The PDK used here is IHP SG13G2 with a modified .lib file: the timing, capacitance and power values were changed, while the .lef, .gds and wire RC files are unchanged. All results below are for the modified .lib, and differ from what the original PDK gives.

**config.mk**
```make
export PLATFORM = ihp-sg13g2
export DESIGN_NAME = jtag_dr_sequencer
export DESIGN_NICKNAME = d
export VERILOG_FILES = /design/src/rtl/jtag_dr_sequencer.sv
export SDC_FILE = /design/constraint.sdc
export NUM_CORES = 1
export LEC_CHECK = 0
export BUFFER_PORTS_ARGS = -buffer_cell sg13g2_buf_2
export CAP_MARGIN = 20
export CORE_ASPECT_RATIO = 1.5
export CORE_UTILIZATION = 45
export CTS_BUF_LIST = sg13g2_buf_8
export DETAILED_ROUTE_END_ITERATION = 10
export GPL_ROUTABILITY_DRIVEN = 0
export HOLD_SLACK_MARGIN = 0.05
export LIB_FILES = /design/modified/sg13g2_stdcell_typ_1p20V_25C.lib
export PLACE_DENSITY_LB_ADDON = 0.12
export SKIP_CTS_REPAIR_TIMING = 1
export SKIP_LAST_GASP = 1
export SLEW_MARGIN = 15
export SYNTH_ARGS = -nofsm -noshare
export SYNTH_HDL_FRONTEND = slang
export SYNTH_SLANG_ARGS = --single-unit
```
**constraint.sdc**
```tcl
create_clock -name tck -period 1 [get_ports tck]
set_input_delay 0.05 -clock tck [delete_from_list [all_inputs] [get_ports tck]]
set_output_delay 0.05 -clock tck [all_outputs]
set_load 0.005 [all_outputs]
```
**src/rtl/jtag_dr_sequencer.sv**
```systemverilog
// USER data register sequencer behind the TAP: deserializes TDI bytes into a
// small FIFO toward the solver and serializes a captured result/status word onto TDO.
module jtag_dr_sequencer #(
  parameter int unsigned RESULT_WIDTH = 16,
  parameter int unsigned FIFO_DEPTH   = 4
) (
  input  logic                    tck,
  input  logic                    reset,
  input  logic                    tdi,
  output logic                    tdo,
  input  logic                    ir_is_user,
  input  logic                    capture_dr,
  input  logic                    shift_dr,
  input  logic                    update_dr,
  output logic                    byte_valid,
  output logic [7:0]              byte_data,
  input  logic                    byte_ready,
  input  logic [RESULT_WIDTH-1:0] result_data,
  input  logic                    result_valid,
  output logic                    overflow,
  output logic                    framing_err
);

  localparam int unsigned RW = RESULT_WIDTH + 3;
  localparam int unsigned PW = $clog2(FIFO_DEPTH);
  localparam int unsigned CW = $clog2(FIFO_DEPTH + 1);

  typedef enum logic [1:0] {
    IDLE    = 2'd0,
    CAPTURE = 2'd1,
    SHIFT   = 2'd2,
    UPDATE  = 2'd3
  } state_e;

  state_e state_q, state_d;
  logic   do_capture, do_shift, do_update, do_abort;

  logic [RW-1:0] readout_q, readout_d;
  logic          tdo_q, tdo_d;
  logic [2:0]    cnt_q, cnt_d;
  logic [7:0]    asm_q, asm_d;
  logic          ovf_q, ovf_d;
  logic          fe_q, fe_d;

  logic [7:0]    mem_q [FIFO_DEPTH];
  logic [PW-1:0] wr_ptr_q, wr_ptr_d;
  logic [PW-1:0] rd_ptr_q, rd_ptr_d;
  logic [CW-1:0] count_q, count_d;
  logic          valid_q, valid_d;
  logic [7:0]    data_q, data_d;

  logic          push, push_ok, pop;
  logic [7:0]    push_byte;

  // TAP-phase tracking; strobes are only honoured while USER is selected
  always_comb begin
    state_d    = state_q;
    do_capture = 1'b0;
    do_shift   = 1'b0;
    do_update  = 1'b0;
    do_abort   = 1'b0;
    if (!ir_is_user) begin
      state_d  = IDLE;
      do_abort = 1'b1;
    end else begin
      case (state_q)
        IDLE: begin
          if (capture_dr) begin
            do_capture = 1'b1;
            state_d    = CAPTURE;
          end
        end
        CAPTURE, SHIFT: begin
          if (shift_dr) begin
            do_shift = 1'b1;
            state_d  = SHIFT;
          end else if (update_dr) begin
            do_update = 1'b1;
            state_d   = UPDATE;
          end
        end
        UPDATE: begin
          if (capture_dr) begin
            do_capture = 1'b1;
            state_d    = CAPTURE;
          end else begin
            state_d = IDLE;
          end
        end
        default: state_d = IDLE;
      endcase
    end
  end

  // Shift datapath, sticky flags and FIFO next-state
  always_comb begin
    readout_d = readout_q;
    tdo_d     = tdo_q;
    cnt_d     = cnt_q;
    asm_d     = asm_q;
    ovf_d     = ovf_q;
    fe_d      = fe_q;
    push      = 1'b0;

    if (do_capture) begin
      readout_d = {fe_q, ovf_q, result_valid, result_data};
      cnt_d     = 3'd0;
    end

    if (do_shift) begin
      tdo_d        = readout_q[0];
      readout_d    = {1'b0, readout_q[RW-1:1]};
      asm_d[cnt_q] = tdi;
      cnt_d        = cnt_q + 3'(1);
      push         = (cnt_q == 3'd7);
    end
    push_byte = asm_d;

    if (do_update || do_abort) begin
      if (cnt_q != 3'd0) fe_d = 1'b1;
      cnt_d = 3'd0;
    end

    // A pop in the same cycle frees a slot for a push into a full FIFO
    pop     = valid_q && byte_ready;
    push_ok = push && ((count_q != CW'(FIFO_DEPTH)) || pop);
    if (push && !push_ok) ovf_d = 1'b1;

    wr_ptr_d = push_ok ? wr_ptr_q + PW'(1) : wr_ptr_q;
    rd_ptr_d = pop ? rd_ptr_q + PW'(1) : rd_ptr_q;
    case ({push_ok, pop})
      2'b10:   count_d = count_q + CW'(1);
      2'b01:   count_d = count_q - CW'(1);
      default: count_d = count_q;
    endcase

    valid_d = (count_d != CW'(0));
    data_d  = data_q;
    if (valid_d) begin
      data_d = (push_ok && (wr_ptr_q == rd_ptr_d)) ? push_byte : mem_q[rd_ptr_d];
    end
  end

  always_ff @(posedge tck) begin
    if (reset) begin
      state_q   <= IDLE;
      readout_q <= '0;
      tdo_q     <= 1'b0;
      cnt_q     <= 3'd0;
      asm_q     <= 8'd0;
      ovf_q     <= 1'b0;
      fe_q      <= 1'b0;
      wr_ptr_q  <= '0;
      rd_ptr_q  <= '0;
      count_q   <= '0;
      valid_q   <= 1'b0;
      data_q    <= 8'd0;
    end else begin
      state_q   <= state_d;
      readout_q <= readout_d;
      tdo_q     <= tdo_d;
      cnt_q     <= cnt_d;
      asm_q     <= asm_d;
      ovf_q     <= ovf_d;
      fe_q      <= fe_d;
      wr_ptr_q  <= wr_ptr_d;
      rd_ptr_q  <= rd_ptr_d;
      count_q   <= count_d;
      valid_q   <= valid_d;
      data_q    <= data_d;
    end
  end

  // Storage needs no reset: entries are only read once the count covers them
  always_ff @(posedge tck) begin
    if (!reset && push_ok) mem_q[wr_ptr_q] <= push_byte;
  end

  assign tdo         = tdo_q;
  assign byte_valid  = valid_q;
  assign byte_data   = data_q;
  assign overflow    = ovf_q;
  assign framing_err = fe_q;

endmodule

```
**ihp-sg13g2_excerpts/config.mk**
```make
# Some lines of ihp-sg13g2/config.mk
# The design's config.mk overrides what is set with ?=.
export DONT_USE_CELLS += \
sg13g2_lgcp_1 \
sg13g2_sighold \
sg13g2_slgcp_1 \
sg13g2_dfrbp_2
export IO_PLACER_V ?= Metal2
export IO_PLACER_H ?= Metal3
export CORE_MARGIN ?= 17.5
export PLACE_DENSITY ?= 0.65
export MIN_ROUTING_LAYER    ?= Metal2
export MAX_ROUTING_LAYER    ?= Metal5
```
**ihp-sg13g2_excerpts/tech.lef**
```lef
# Some lines of ihp-sg13g2/lef/sg13g2_tech.lef
LAYER Metal2
  TYPE ROUTING ;
  DIRECTION VERTICAL ;
  PITCH 0.48 ;
  WIDTH 0.20 ;
END Metal2
LAYER Metal3
  TYPE ROUTING ;
  DIRECTION HORIZONTAL ;
  PITCH 0.42 ;
  WIDTH 0.20 ;
END Metal3
LAYER Metal4
  TYPE ROUTING ;
  DIRECTION VERTICAL ;
  PITCH 0.48 ;
  WIDTH 0.20 ;
END Metal4
LAYER Metal5
  TYPE ROUTING ;
  DIRECTION HORIZONTAL ;
  PITCH 0.42 ;
  WIDTH 0.20 ;
END Metal5
# Some lines of ihp-sg13g2/lef/sg13g2_stdcell.lef
SITE CoreSite
  CLASS CORE ;
  SIZE 0.48 BY 3.78 ;
END CoreSite
```
**ihp-sg13g2_excerpts/setRC.tcl**
```tcl
# Some lines of ihp-sg13g2/setRC.tcl
# kohm/um and pF/um, for estimates until the routed wires are extracted.
set_layer_rc -layer Metal2 -resistance 2.53519E-03 -capacitance 1.69121E-04
set_layer_rc -layer Metal3 -resistance 1.54329E-03 -capacitance 1.82832E-04
set_layer_rc -layer Metal4 -resistance 6.31424E-04 -capacitance 1.66454E-04
set_layer_rc -layer Metal5 -resistance 6.84051E-04 -capacitance 8.57431E-05
set_wire_rc -signal -resistance 2.07259E-03 -capacitance 1.73072E-04
set_wire_rc -clock -resistance 2.48603E-03 -capacitance 1.44812E-04
```
**ihp-sg13g2_excerpts/modified/cells.lib**
```liberty
/* modified .lib (not the original values) */
/* Excerpt of the modified library that the flow read. It holds, for a selection of cell families,
   the type with the most total area after synthesis. It also covers part of the worst setup path
   after synthesis. Delay tables are given for some arcs of that path, cut to the rows and columns
   near its slews and loads. Of an arc's conditions, only those that set its delay on the path are
   kept. The other tables are samples, cut to their first index points. Other cells, attributes and
   tables are omitted. */
/* /design/modified/sg13g2_stdcell_typ_1p20V_25C.lib (modified) */
library (sg13g2_stdcell_typ_1p20V_25C) {
  delay_model : table_lookup;
  capacitive_load_unit (1,pf);
  leakage_power_unit : "1pW";
  time_unit : "1ns";
  voltage_unit : "1V";
  nom_voltage : 1.2;
  power_lut_template (POWER_7x7ds1) {
    variable_1 : input_transition_time;
    variable_2 : total_output_net_capacitance;
  }
  lu_table_template (TIMING_DELAY_7x7ds1) {
    variable_1 : input_net_transition;
    variable_2 : total_output_net_capacitance;
  }
  power_lut_template (passive_POWER_7x1ds1) {
    variable_1 : input_transition_time;
  }
  cell (sg13g2_a21o_1) {
    area : 12.7008;
    pin (X) {
      direction : "output";
      function : "((A1*A2)+B1)";
      timing () {
        related_pin : "B1";
        timing_sense : positive_unate;
        timing_type : combinational;
        when : "(A1 * !A2)";
        cell_fall (TIMING_DELAY_7x7ds1) {
          index_1 ("0.0186, 0.0966, 0.174");
          index_2 ("0.001, 0.0234, 0.039");
          values ( \
            "0.0973514, 0.167133, 0.205957", \
            "0.132354, 0.202538, 0.241705", \
            "0.157851, 0.229675, 0.269051" \
          );
        }
      }
    }
    pin (A1) {
      direction : "input";
      capacitance : 0.00203818;
      rise_capacitance : 0.00203248;
      fall_capacitance : 0.00204389;
    }
    pin (A2) {
      direction : "input";
      capacitance : 0.00210551;
      rise_capacitance : 0.00213854;
      fall_capacitance : 0.00207246;
    }
    pin (B1) {
      direction : "input";
      capacitance : 0.00197372;
      rise_capacitance : 0.00202197;
      fall_capacitance : 0.00192548;
    }
  }
  cell (sg13g2_a21oi_1) {
    area : 9.072;
    cell_leakage_power : 84.713;
    pin (Y) {
      direction : "output";
      function : "!((A1*A2)+B1)";
    }
    pin (A1) {
      direction : "input";
      capacitance : 0.00226044;
      rise_capacitance : 0.00223944;
      fall_capacitance : 0.00228144;
    }
    pin (A2) {
      direction : "input";
      capacitance : 0.00228712;
      rise_capacitance : 0.00232187;
      fall_capacitance : 0.00225237;
    }
    pin (B1) {
      direction : "input";
      capacitance : 0.00215872;
      rise_capacitance : 0.0022116;
      fall_capacitance : 0.00210584;
    }
  }
  cell (sg13g2_and3_1) {
    area : 12.7008;
    cell_leakage_power : 99.7302;
    pin (X) {
      direction : "output";
      function : "(A*B*C)";
      timing () {
        related_pin : "A";
        timing_sense : positive_unate;
        timing_type : combinational;
        cell_fall (TIMING_DELAY_7x7ds1) {
          index_1 ("0.0186, 0.0966");
          index_2 ("0.001, 0.0234");
          values ( \
            "0.0524881, 0.102103", \
            "0.0826903, 0.133586" \
          );
        }
      }
    }
    pin (A) {
      direction : "input";
      capacitance : 0.001775;
      rise_capacitance : 0.00177002;
      fall_capacitance : 0.00177998;
    }
    pin (B) {
      direction : "input";
      capacitance : 0.00176009;
      rise_capacitance : 0.00178957;
      fall_capacitance : 0.0017306;
    }
    pin (C) {
      direction : "input";
      capacitance : 0.00176574;
      rise_capacitance : 0.00180363;
      fall_capacitance : 0.00172784;
    }
  }
  cell (sg13g2_buf_1) {
    area : 7.2576;
    cell_leakage_power : 79.4282;
    pin (X) {
      direction : "output";
      function : "A";
    }
    pin (A) {
      direction : "input";
      capacitance : 0.00162964;
      rise_capacitance : 0.00165077;
      fall_capacitance : 0.00160852;
    }
  }
  cell (sg13g2_buf_4) {
    area : 14.5152;
    pin (X) {
      direction : "output";
      function : "A";
      timing () {
        related_pin : "A";
        timing_sense : positive_unate;
        timing_type : combinational;
        cell_fall (TIMING_DELAY_7x7ds1) {
          index_1 ("0.0186, 0.0966");
          index_2 ("0.001, 0.0936, 0.156");
          values ( \
            "0.057449, 0.116514, 0.149094", \
            "0.0918575, 0.151851, 0.184575" \
          );
        }
      }
    }
    pin (A) {
      direction : "input";
      capacitance : 0.00266555;
      rise_capacitance : 0.00277862;
      fall_capacitance : 0.00255248;
    }
  }
  cell (sg13g2_dfrbpq_1) {
    area : 48.9888;
    cell_leakage_power : 285.889;
    pin (Q) {
      direction : "output";
      function : "IQ";
      timing () {
        related_pin : "CLK";
        timing_sense : non_unate;
        timing_type : rising_edge;
        cell_fall (TIMING_DELAY_7x7ds1) {
          index_1 ("0.0186, 0.0966");
          index_2 ("0.001, 0.0234");
          values ( \
            "0.160456, 0.217483", \
            "0.19957, 0.256727" \
          );
        }
      }
    }
    pin (CLK) {
      direction : "input";
      capacitance : 0.00238192;
      rise_capacitance : 0.00255364;
      fall_capacitance : 0.00218159;
      internal_power () {
        rise_power (passive_POWER_7x1ds1) {
          index_1 ("0.0186, 0.0966, 0.174");
          values ( \
            "0.00972118, 0.00938124, 0.00940447" \
          );
        }
      }
    }
    pin (D) {
      direction : "input";
      capacitance : 0.00122087;
      rise_capacitance : 0.0012122;
      fall_capacitance : 0.00122956;
    }
    pin (RESET_B) {
      direction : "input";
      capacitance : 0.00437453;
      rise_capacitance : 0.00438307;
      fall_capacitance : 0.00436741;
    }
    ff (IQ,IQN) {
      clear : "RESET_B'";
      clocked_on : "CLK";
      next_state : "D";
    }
  }
  cell (sg13g2_inv_1) {
    area : 5.4432;
    cell_leakage_power : 38.432;
    pin (Y) {
      direction : "output";
      function : "!(A)";
      timing () {
        related_pin : "A";
        timing_sense : negative_unate;
        timing_type : combinational;
        cell_rise (TIMING_DELAY_7x7ds1) {
          index_1 ("0.0186, 0.0966, 0.174");
          index_2 ("0.001, 0.0234, 0.039");
          values ( \
            "0.0158348, 0.0653706, 0.0986655", \
            "0.0306717, 0.0980818, 0.132703", \
            "0.0380837, 0.123993, 0.162652" \
          );
        }
      }
    }
    pin (A) {
      direction : "input";
      capacitance : 0.00286745;
      rise_capacitance : 0.0029192;
      fall_capacitance : 0.00281571;
    }
  }
  cell (sg13g2_mux2_1) {
    area : 18.144;
    cell_leakage_power : 145.34;
    pin (X) {
      direction : "output";
      function : "(!S*A0)+(S*A1)";
      timing () {
        related_pin : "A0";
        timing_sense : positive_unate;
        timing_type : combinational;
        cell_rise (TIMING_DELAY_7x7ds1) {
          index_1 ("0.0186, 0.0966");
          index_2 ("0.001, 0.0234");
          values ( \
            "0.0489904, 0.092782", \
            "0.0710123, 0.11501" \
          );
        }
      }
      internal_power () {
        related_pin : "S";
        rise_power (POWER_7x7ds1) {
          index_1 ("0.0186, 0.0966, 0.174");
          index_2 ("0.001, 0.0234");
          values ( \
            "0.00880447, 0.00917365", \
            "0.00871587, 0.00906633", \
            "0.0086856, 0.00896739" \
          );
        }
      }
    }
    pin (A0) {
      direction : "input";
      capacitance : 0.00228005;
      rise_capacitance : 0.00231487;
      fall_capacitance : 0.00224523;
    }
    pin (A1) {
      direction : "input";
      capacitance : 0.00236538;
      rise_capacitance : 0.00240006;
      fall_capacitance : 0.0023307;
    }
    pin (S) {
      direction : "input";
      capacitance : 0.00414125;
      rise_capacitance : 0.0041792;
      fall_capacitance : 0.0041033;
    }
  }
  cell (sg13g2_nand2_1) {
    area : 7.2576;
    cell_leakage_power : 70.6837;
    pin (Y) {
      direction : "output";
      function : "!(A*B)";
    }
    pin (A) {
      direction : "input";
      capacitance : 0.0026262;
      rise_capacitance : 0.00266415;
      fall_capacitance : 0.00258824;
    }
    pin (B) {
      direction : "input";
      capacitance : 0.00271009;
      rise_capacitance : 0.00281739;
      fall_capacitance : 0.00260278;
    }
  }
  cell (sg13g2_nand3_1) {
    area : 9.072;
    pin (Y) {
      direction : "output";
      function : "!(A*B*C)";
      timing () {
        related_pin : "C";
        timing_sense : negative_unate;
        timing_type : combinational;
        cell_fall (TIMING_DELAY_7x7ds1) {
          index_1 ("0.0186, 0.0966, 0.174");
          index_2 ("0.001, 0.0234");
          values ( \
            "0.0520075, 0.175187", \
            "0.0754325, 0.203624", \
            "0.090899, 0.227667" \
          );
        }
      }
    }
    pin (A) {
      direction : "input";
      capacitance : 0.00262059;
      rise_capacitance : 0.00265332;
      fall_capacitance : 0.00258786;
    }
    pin (B) {
      direction : "input";
      capacitance : 0.00273864;
      rise_capacitance : 0.00283457;
      fall_capacitance : 0.0026427;
    }
    pin (C) {
      direction : "input";
      capacitance : 0.00271104;
      rise_capacitance : 0.00282123;
      fall_capacitance : 0.00260086;
    }
  }
  cell (sg13g2_nor2_1) {
    area : 7.2576;
    cell_leakage_power : 70.485;
    pin (Y) {
      direction : "output";
      function : "!(A+B)";
      internal_power () {
        related_pin : "B";
        rise_power (POWER_7x7ds1) {
          index_1 ("0.0186, 0.0966");
          index_2 ("0.001, 0.0234");
          values ( \
            "0.00165321, 0.00196243", \
            "0.00159147, 0.00177497" \
          );
        }
      }
    }
    pin (A) {
      direction : "input";
      capacitance : 0.00301027;
      rise_capacitance : 0.00298206;
      fall_capacitance : 0.00303849;
    }
    pin (B) {
      direction : "input";
      capacitance : 0.00288987;
      rise_capacitance : 0.00296284;
      fall_capacitance : 0.00281689;
    }
  }
  cell (sg13g2_nor4_2) {
    area : 21.7728;
    pin (Y) {
      direction : "output";
      function : "!(A+B+C+D)";
      timing () {
        related_pin : "B";
        timing_sense : negative_unate;
        timing_type : combinational;
        cell_rise (TIMING_DELAY_7x7ds1) {
          index_1 ("0.0186, 0.0966");
          index_2 ("0.001, 0.0468, 0.078");
          values ( \
            "0.0712893, 0.25541, 0.379034", \
            "0.0882872, 0.273298, 0.39717" \
          );
        }
      }
    }
    pin (A) {
      direction : "input";
      capacitance : 0.00570129;
      rise_capacitance : 0.00563543;
      fall_capacitance : 0.00576715;
    }
    pin (B) {
      direction : "input";
      capacitance : 0.00565999;
      rise_capacitance : 0.00564281;
      fall_capacitance : 0.00567715;
    }
    pin (C) {
      direction : "input";
      capacitance : 0.00561534;
      rise_capacitance : 0.00564315;
      fall_capacitance : 0.00558753;
    }
    pin (D) {
      direction : "input";
      capacitance : 0.00547863;
      rise_capacitance : 0.00566149;
      fall_capacitance : 0.00529577;
    }
  }
  cell (sg13g2_o21ai_1) {
    area : 9.072;
    cell_leakage_power : 131.706;
    pin (Y) {
      direction : "output";
      function : "!((A1+A2)*B1)";
      timing () {
        related_pin : "A1";
        timing_sense : negative_unate;
        timing_type : combinational;
        cell_rise (TIMING_DELAY_7x7ds1) {
          index_1 ("0.0186, 0.0966");
          index_2 ("0.001, 0.0234, 0.039");
          values ( \
            "0.0507995, 0.169957, 0.251548", \
            "0.0724647, 0.194584, 0.276391" \
          );
        }
      }
    }
    pin (A1) {
      direction : "input";
      capacitance : 0.00323669;
      rise_capacitance : 0.00332561;
      fall_capacitance : 0.00314776;
    }
    pin (A2) {
      direction : "input";
      capacitance : 0.00320698;
      rise_capacitance : 0.00338644;
      fall_capacitance : 0.00302751;
    }
    pin (B1) {
      direction : "input";
      capacitance : 0.00308124;
      rise_capacitance : 0.00316764;
      fall_capacitance : 0.00299485;
    }
  }
  cell (sg13g2_or4_1) {
    area : 14.5152;
    cell_leakage_power : 110.457;
    pin (X) {
      direction : "output";
      function : "(A+B+C+D)";
      timing () {
        related_pin : "A";
        timing_sense : positive_unate;
        timing_type : combinational;
        cell_rise (TIMING_DELAY_7x7ds1) {
          index_1 ("0.0186, 0.0966, 0.174");
          index_2 ("0.001, 0.0234, 0.039");
          values ( \
            "0.0641725, 0.130331, 0.172307", \
            "0.105098, 0.171112, 0.213102", \
            "0.133379, 0.200566, 0.242403" \
          );
        }
      }
    }
    pin (A) {
      direction : "input";
      capacitance : 0.00243258;
      rise_capacitance : 0.00244496;
      fall_capacitance : 0.0024202;
    }
    pin (B) {
      direction : "input";
      capacitance : 0.00234732;
      rise_capacitance : 0.00238032;
      fall_capacitance : 0.00231434;
    }
    pin (C) {
      direction : "input";
      capacitance : 0.00231653;
      rise_capacitance : 0.00236445;
      fall_capacitance : 0.00226861;
    }
    pin (D) {
      direction : "input";
      capacitance : 0.00223935;
      rise_capacitance : 0.00233738;
      fall_capacitance : 0.00214133;
    }
  }
  cell (sg13g2_tiehi) {
    area : 7.2576;
    cell_leakage_power : 66.1954;
    pin (L_HI) {
      direction : "output";
      function : "1";
    }
  }
  cell (sg13g2_xnor2_1) {
    area : 14.5152;
    pin (Y) {
      direction : "output";
      function : "!(A^B)";
      timing () {
        related_pin : "B";
        timing_sense : positive_unate;
        timing_type : combinational;
        when : "A";
        cell_fall (TIMING_DELAY_7x7ds1) {
          index_1 ("0.0186, 0.0966");
          index_2 ("0.001, 0.0234");
          values ( \
            "0.0489191, 0.110969", \
            "0.0706914, 0.134382" \
          );
        }
      }
    }
    pin (A) {
      direction : "input";
      capacitance : 0.00421634;
      rise_capacitance : 0.00424124;
      fall_capacitance : 0.00419145;
    }
    pin (B) {
      direction : "input";
      capacitance : 0.00381623;
      rise_capacitance : 0.00383221;
      fall_capacitance : 0.00380026;
    }
  }
  cell (sg13g2_xor2_1) {
    area : 14.5152;
    cell_leakage_power : 227.325;
    pin (X) {
      direction : "output";
      function : "(A^B)";
    }
    pin (A) {
      direction : "input";
      capacitance : 0.00430895;
      rise_capacitance : 0.00436024;
      fall_capacitance : 0.00425766;
    }
    pin (B) {
      direction : "input";
      capacitance : 0.00385171;
      rise_capacitance : 0.00391258;
      fall_capacitance : 0.00379084;
    }
  }
}
```
(results with the modified .lib)
# [After elaboration in Yosys (flattened, before gate mapping)]
# Memory sizes are Yosys's and may differ from the RTL's. A register that Yosys moved wholly into a read port is not among the register bits.
# Index checks and enable logic that the tools add are counted.
[word_totals] ff_bits=43 ramBits=32 word_cells=79 n_memories=1
[memory_table] name="mem_q" words=4 word_bits=8 rd=1 rd_ports_with_merged_regs=1 wr=1 line_no="45" source="logic [7:0] mem_q [FIFO_DEPTH];"
[op_classes] n_addsub=5 n_lt_le_gt_ge=2 eq_ne=9 n_mux=29 bitwise_logic=1 n_reduce_logical=20
[op_table] cell="$mux 18" count=2
[op_table] cell="$mux 1" count=16
[op_table] cell="$reduce_or 2->1" count=5
[op_table] cell="$bwmux 8" count=1
[op_table] cell="$mux 2" count=4
[op_table] cell="$mux 8" count=1
[op_table] cell="$add 3x1->3 const B" count=2
[op_table] cell="$eq 2x2->1 const B" count=3
[op_table] cell="$mux 3" count=2
[op_table] cell="$ne 3x3->1 const B" count=2
[op_table] cell="$pmux 2 s3" count=1
[op_table] cell="$pmux 3 s2" count=1
[op_table] cell="$reduce_bool 3->1" count=2
[op_table] cell="$logic_and 1x1->1" count=5
[op_table] cell="$add 2x1->2 const B" count=2
[op_table] cell="$eq 2x1->1 const B" count=2
[op_table] cell="$lt 3x4->1 const B" count=1
[op_table] cell="$reduce_and 2->1" count=2
[op_table] cell="$demux 1 s3" count=1
[op_table] cell="$eq 3x3->1 const B" count=1
[op_table] cell="$ge 3x1->1 const B" count=1
[op_table] cell="$sub 3x1->3 const B" count=1
[op_table] cell="$logic_not 1->1" count=2
[op_table] cell="$logic_not 2->1" count=1
[op_table] cell="other kinds (4)" count=5

# [Logic depth before layout (Yosys ltp)]
[depth] word_depth=9 ltp_mapped=9

# [Worst setup path before layout]
# OpenSTA, ideal clock, no wires.
[synth_timing] path_kind="register to register" start="register state_q[0]" end="register data_q[5], in the netlist byte_data[5], read port of mem_q" setup_ps=127 arrival_time_ps=901 required_time_ps=873 setup_slack_ps=-28 path_stages_with_launch=10 n_path_buf=3 cell_sequence="dfrbpq_1 buf_8 xnor2_1 nor4_2 nand3_1 a21o_1 buf_4 buf_8 and3_1 o21ai_1"
[synth_via] elab_chain_len=9 elab_cells_between_ends=11 classes_between="4 x eq/ne; 4 x mux; 3 x reduce/logical"
[synth_lines] element="from (decl)" line_no="35" source="state_e state_q, state_d;"
[synth_lines] element="from (signal assigned)" line_no="159" source="state_q <= state_d;"
[synth_lines] element="$eq 2x1->1 / $eq 2x2->1 (equally long branches)" line_no="66" source="case (state_q)"
[synth_lines] element="$reduce_or 2->1 (*)" line_no="66"
[synth_lines] element="$mux 1 (*)" line_no="66"
[synth_lines] element="$mux 1 (*)" line_no="62" source="if (!ir_is_user) begin"
[synth_lines] element="$mux 1 (*)" line_no="110" source="if (do_shift) begin"
[synth_lines] element="$logic_and 1x1->1 (*)" line_no="126" source="push_ok = push && ((count_q != CW'(FIFO_DEPTH)) || pop);"
[synth_lines] element="$eq 2x1->1 / $eq 2x2->1 (equally long branches)" line_no="131" source="case ({push_ok, pop})"
[synth_lines] element="$pmux 3 s2 (*)" line_no="131"
[synth_lines] element="$reduce_bool 3->1 (*)" line_no="137" source="valid_d = (count_d != CW'(0));"
[synth_lines] element="to (decl)" line_no="50" source="logic [7:0] data_q, data_d;"
# Mark *: on every way between the ends. The rest lies on a longest branch, timed or not.
# A chain may end at the register's enable or synchronous reset.

# [Final worst setup path]
[layout_timing] start="register rd_ptr_q[1]" end="register data_q[6], in the netlist byte_data[6], read port of mem_q"
[layout_via] elab_chain_len=2
[layout_lines] element="from (decl)" line_no="47" source="logic [PW-1:0] rd_ptr_q, rd_ptr_d;"
[layout_lines] element="from (signal assigned)" line_no="167" source="rd_ptr_q <= rd_ptr_d;"
[layout_lines] element="$add 2x1->2" line_no="130" source="rd_ptr_d = pop ? rd_ptr_q + PW'(1) : rd_ptr_q;"
[layout_lines] element="$mux 2 (*)" line_no="130"
# Marks and branches as above.

# [Use of the excerpt's cells after synthesis]
[synth_cell_usage] lib_cell="dfrbpq_1" count=83 total_area_um2=4066.1
[synth_cell_usage] lib_cell="mux2_1" count=59 total_area_um2=1070.5
[synth_cell_usage] lib_cell="nor2_1" count=56 total_area_um2=406.4
[synth_cell_usage] lib_cell="o21ai_1" count=35 total_area_um2=317.5
[synth_cell_usage] lib_cell="nand2_1" count=31 total_area_um2=225.0
[synth_cell_usage] lib_cell="buf_1" count=30 total_area_um2=217.7
[synth_cell_usage] lib_cell="and3_1" count=12 total_area_um2=152.4
[synth_cell_usage] lib_cell="nand3_1" count=16 total_area_um2=145.2
[synth_cell_usage] lib_cell="a21oi_1" count=15 total_area_um2=136.1
[synth_cell_usage] lib_cell="a21o_1" count=10 total_area_um2=127.0
[synth_cell_usage] lib_cell="xor2_1" count=6 total_area_um2=87.1
[synth_cell_usage] lib_cell="xnor2_1" count=5 total_area_um2=72.6
[synth_cell_usage] lib_cell="buf_4" count=3 total_area_um2=43.5
[synth_cell_usage] lib_cell="or4_1" count=2 total_area_um2=29.0
[synth_cell_usage] lib_cell="inv_1" count=4 total_area_um2=21.8
[synth_cell_usage] lib_cell="nor4_2" count=1 total_area_um2=21.8
[synth_cell_usage] lib_cell="tiehi" count=1 total_area_um2=7.3
[synth_cell_usage] lib_cell="types not in the excerpt (11)" count=99 total_area_um2=1022.9
[synth_cell_usage] lib_cell="total" count=468 total_area_um2=8169.9

# [Worst setup path after synthesis, arc by arc]
# OpenSTA, ideal clock, no wires.
[synth_launch] path_kind="register to register" launch_clk_at_ns=0.0000
[synth_path_arcs] lib_cell="dfrbpq_1" pins="CLK to Q" edges="rise to fall" input_slew_ns=0.0000 load_cap_pF=0.0061 arc_delay_ns=0.1640
[synth_path_arcs] lib_cell="buf_8" pins="A to X" edges="fall to fall" input_slew_ns=0.0302 load_cap_pF=0.0222 arc_delay_ns=0.0700
[synth_path_arcs] lib_cell="xnor2_1" pins="B to Y" edges="fall to fall" input_slew_ns=0.0224 load_cap_pF=0.0128 arc_delay_ns=0.0826
[synth_path_arcs] lib_cell="nor4_2" pins="B to Y" edges="fall to rise" input_slew_ns=0.0636 load_cap_pF=0.0056 arc_delay_ns=0.0996
[synth_path_arcs] lib_cell="nand3_1" pins="C to Y" edges="rise to fall" input_slew_ns=0.0758 load_cap_pF=0.0067 arc_delay_ns=0.1015
[synth_path_arcs] lib_cell="a21o_1" pins="B1 to X" edges="fall to fall" input_slew_ns=0.0787 load_cap_pF=0.0026 arc_delay_ns=0.1292
[synth_path_arcs] lib_cell="buf_4" pins="A to X" edges="fall to fall" input_slew_ns=0.0292 load_cap_pF=0.0167 arc_delay_ns=0.0722
[synth_path_arcs] lib_cell="buf_8" pins="A to X" edges="fall to fall" input_slew_ns=0.0259 load_cap_pF=0.0286 arc_delay_ns=0.0702
[synth_path_arcs] lib_cell="and3_1" pins="A to X" edges="fall to fall" input_slew_ns=0.0244 load_cap_pF=0.0032 arc_delay_ns=0.0595
[synth_path_arcs] lib_cell="o21ai_1" pins="A1 to Y" edges="fall to rise" input_slew_ns=0.0201 load_cap_pF=0.0012 arc_delay_ns=0.0524
[synth_path_end] arrival_time_ns=0.9011 required_time_ns=0.8734 setup_slack_ns=-0.0277

(results with the modified .lib)
==> impl_metrics.tcl <==
set metrics [dict create \
    status "finished, violations left" \
    violations "max-fanout violations, negative setup slack" \
    slowest_delay_ns 0.22 \
    holdWs_ns 0.0708 \
    hp-class "primary input to flop" \
    min_from "result_data[3]" \
    slew-limit-headroom 0.924 \
    grt_max_degree 17 \
    syn_to_final_growth_pct 24.4 \
    dieArea_um2 29000 \
    final_nets 687 \
    cts_buffers 17 \
    clkTransAtPathRegs_ns 0.03 \
    antennaDiodeCount 0 \
    setup.worst_path.start_class "flop" \
    drive_above_1_share 0.152 \
    synth.most_common_cell "dfrbpq_1" \
    grt-ovfl-total 0 \
    ys_seq_area_frac 0.498 \
    finClkSkew_ns 0.00366 \
    grt_pass1_wl_mm 23.1 \
    yosysWarnings 1 \
    drt-total-wl_mm 14.6 \
    hold_viol 0 \
    detail_route.wl_per_cell_um 21.7 \
    synth_top_area_share 0.498 \
    synth-seq-cells 83 \
    tns_ns -1.60 \
    grt_pass1_vias 3691 \
    min_period_over_period 1.10 \
    vdd_drop_max_mv 6.16 \
    cts_tree "built" \
    drc 0 \
    maxCapViolCount 0 \
    hold_depth 4 \
    start_util 0.459 \
    nWellTaps 0 \
    io_buffers 36 \
    root_buffer "buf_8" \
    yosys.area.top_type "dfrbpq_1" \
    worstPathRequired_ns 1.07 \
    drtIter0Drc 220 \
    r2r_slack_ns -0.10 \
    slew_violations 0 \
    syn_area_um2 8170 \
    synth_cell_type_count 28 \
    critPathCaptureType "flop" \
    path_class "flop to flop" \
    die_width_um 145 \
    worstSetupStartpoint "rd_ptr_q[1]" \
    io_pins 37 \
    synth_area_leaders "dfrbpq_1 (50%), mux2_1 (13%), nor2_1 (5.0%), o21ai_1 (3.9%), nor3_1 (2.9%)" \
    rsz0062_at_grt "true" \
    fin_crit_ns 1.10 \
    p_leak_nw 545 \
    clockBufferDepth 2 \
    vias_per_cell 5.40 \
    crit_chain "buf_2 -> nor2_1 -> buf_2 -> a221oi_1 -> a21o_1 -> and3_1 -> o21ai_1" \
    r2r-start "rd_ptr_q[1]" \
    fp.dieH_um 200 \
    rows 43 \
    clock-sinks 83 \
    worst_r2r_path_depth 7 \
    p_per_area_nw_per_um2 633 \
    crit_fanout 7 \
    synth.avg_cell_area_um2 17.5 \
    htree_levels 4 \
    setup_viol 43 \
    tightest_slew_ns 0.189 \
    slowest_stage "dfrbpq_1" \
    fin_ws_ns -0.100 \
    pre_cts_slack_ns -0.106 \
    antenna_found_initial 0 \
    min_to "readout_q[3]" \
    clock_latency_ns 0.19 \
    drt_pre_antenna_iters 4 \
    vias 3637 \
    arrival_ns 1.17 \
    fanout_violations 1 \
    dp_cells 629 \
    ant_nets 0 \
    grt_use_total 0.0722 \
    synth_common_cells "dfrbpq_1 (83), mux2_1 (59), nor2_1 (56)" \
    synthCells 468 \
    worst_r2r_endpoint "byte_data[6]" \
    fin_cells 673 \
    synth_ff_type "dfrbpq_1" \
    fmax_mhz 909 \
    hpwl_mm 11.4 \
    core_um2 17800 \
    worst_path_most_repeated_cell "buf_2" \
]
[report_power, final]
group          switching (mW)  internal (mW)
registers              0.0272           4.05
clock network           0.789           1.08
logic                   0.272          0.224
total                    1.09           5.35
[flip-flops by register name, summed over array words and instances, names as in the netlist, 2 cells and up]
name and cells:
asm_q 8, byte_data 8, cnt_q 3, count_q 3, mem_q 32, rd_ptr_q 2, readout_q 19, state_q 2
wr_ptr_q 2
[worst max-delay path by stage]
stage / to / cells after the start / slack (ns)
after floorplan: byte_data[5] / 9 / 0.0008
after global placement: mem_q[0][0] / 7 / -0.09
after detailed placement: mem_q[0][0] / 7 / -0.11
after CTS: byte_data[1] / 8 / -0.12
after global routing: byte_data[1] / 7 / -0.20
final: byte_data[6] / 7 / -0.10
[final cells by class]
type / instances / area, µm²
multi-input cells: 330 / 3690
repair buffers: 143 / 1320
clock buffers: 17 / 401
fillers: 982 / 7620
tie cells: 83 / 602
flip-flops and latches: 83 / 4070
clock inverters: 13 / 70.8
inverters: 4 / 21.8
[layout by cell type, fill, tap and decap left out, types with 5 or more instances in the layout]
| master | synthesis | routed |
|---|---|---|
| nand3_1 | 16 | 16 |
| a221oi_1 | 8 | 8 |
| o21ai_1 | 35 | 35 |
| buf_2 | 14 | 55 |
| xnor2_1 | 5 | 5 |
| buf_4 | 3 | 9 |
| mux2_1 | 59 | 58 |
| buf_8 | 3 | 19 |
| nor2_1 | 56 | 54 |
| nor3_1 | 26 | 23 |
| nand2b_1 | 16 | 15 |
| xor2_1 | 6 | 6 |
| tiehi | 1 | 83 |
| nand2_1 | 31 | 28 |
| a22oi_1 | 10 | 10 |
| buf_1 | 30 | 68 |
| inv_1 | 4 | 17 |
| dlygate4sd3_1 | 0 | 9 |
| and2_1 | 9 | 9 |
| a21o_1 | 10 | 9 |
| dfrbpq_1 | 83 | 83 |
| a21oi_1 | 15 | 11 |
| and3_1 | 12 | 10 |
| nor2b_1 | 5 | 5 |
[per-layer routing]
metal	up-vias	GRT usage	wire, µm
Metal5	-	0	0
Metal4	0	0.00227	541
Metal3	66	0.0952	5470
Metal2	1576	0.207	8590
Metal1	1995	-	-
[logic make-up after synthesis]
logic type / count (synthesis) / share of synthesized area
AOI/OAI and AO/OA: 78 / 0.0986
xor gates and xnor gates: 11 / 0.0195
buffers and inverters: 54 / 0.0589
DFF: 83 / 0.498
muxes: 59 / 0.131
other: 1 / 0.000888
and+or+nand+nor: 182 / 0.193
[through the flow]
step	util	power [mW]	area, µm²
2_1_floorplan	-	4.39	8770
3_3_place_gp	0.525	4.54	9340
3_5_place_dp	0.525	4.55	9340
4_1_cts	0.552	6.45	9810
5_1_grt	0.572	6.71	10200
6_report	0.572	6.44	10200
[critical path, delay by kind of cell, from the launching register on]
kind,cells,cell delay [ns]
AO/OA/AOI/OAI,3,0.39
flip-flops,1,0.22
buffers and inverters,2,0.22
AND/OR/NAND/NOR,2,0.15
(Power assumes the default switching activity.)
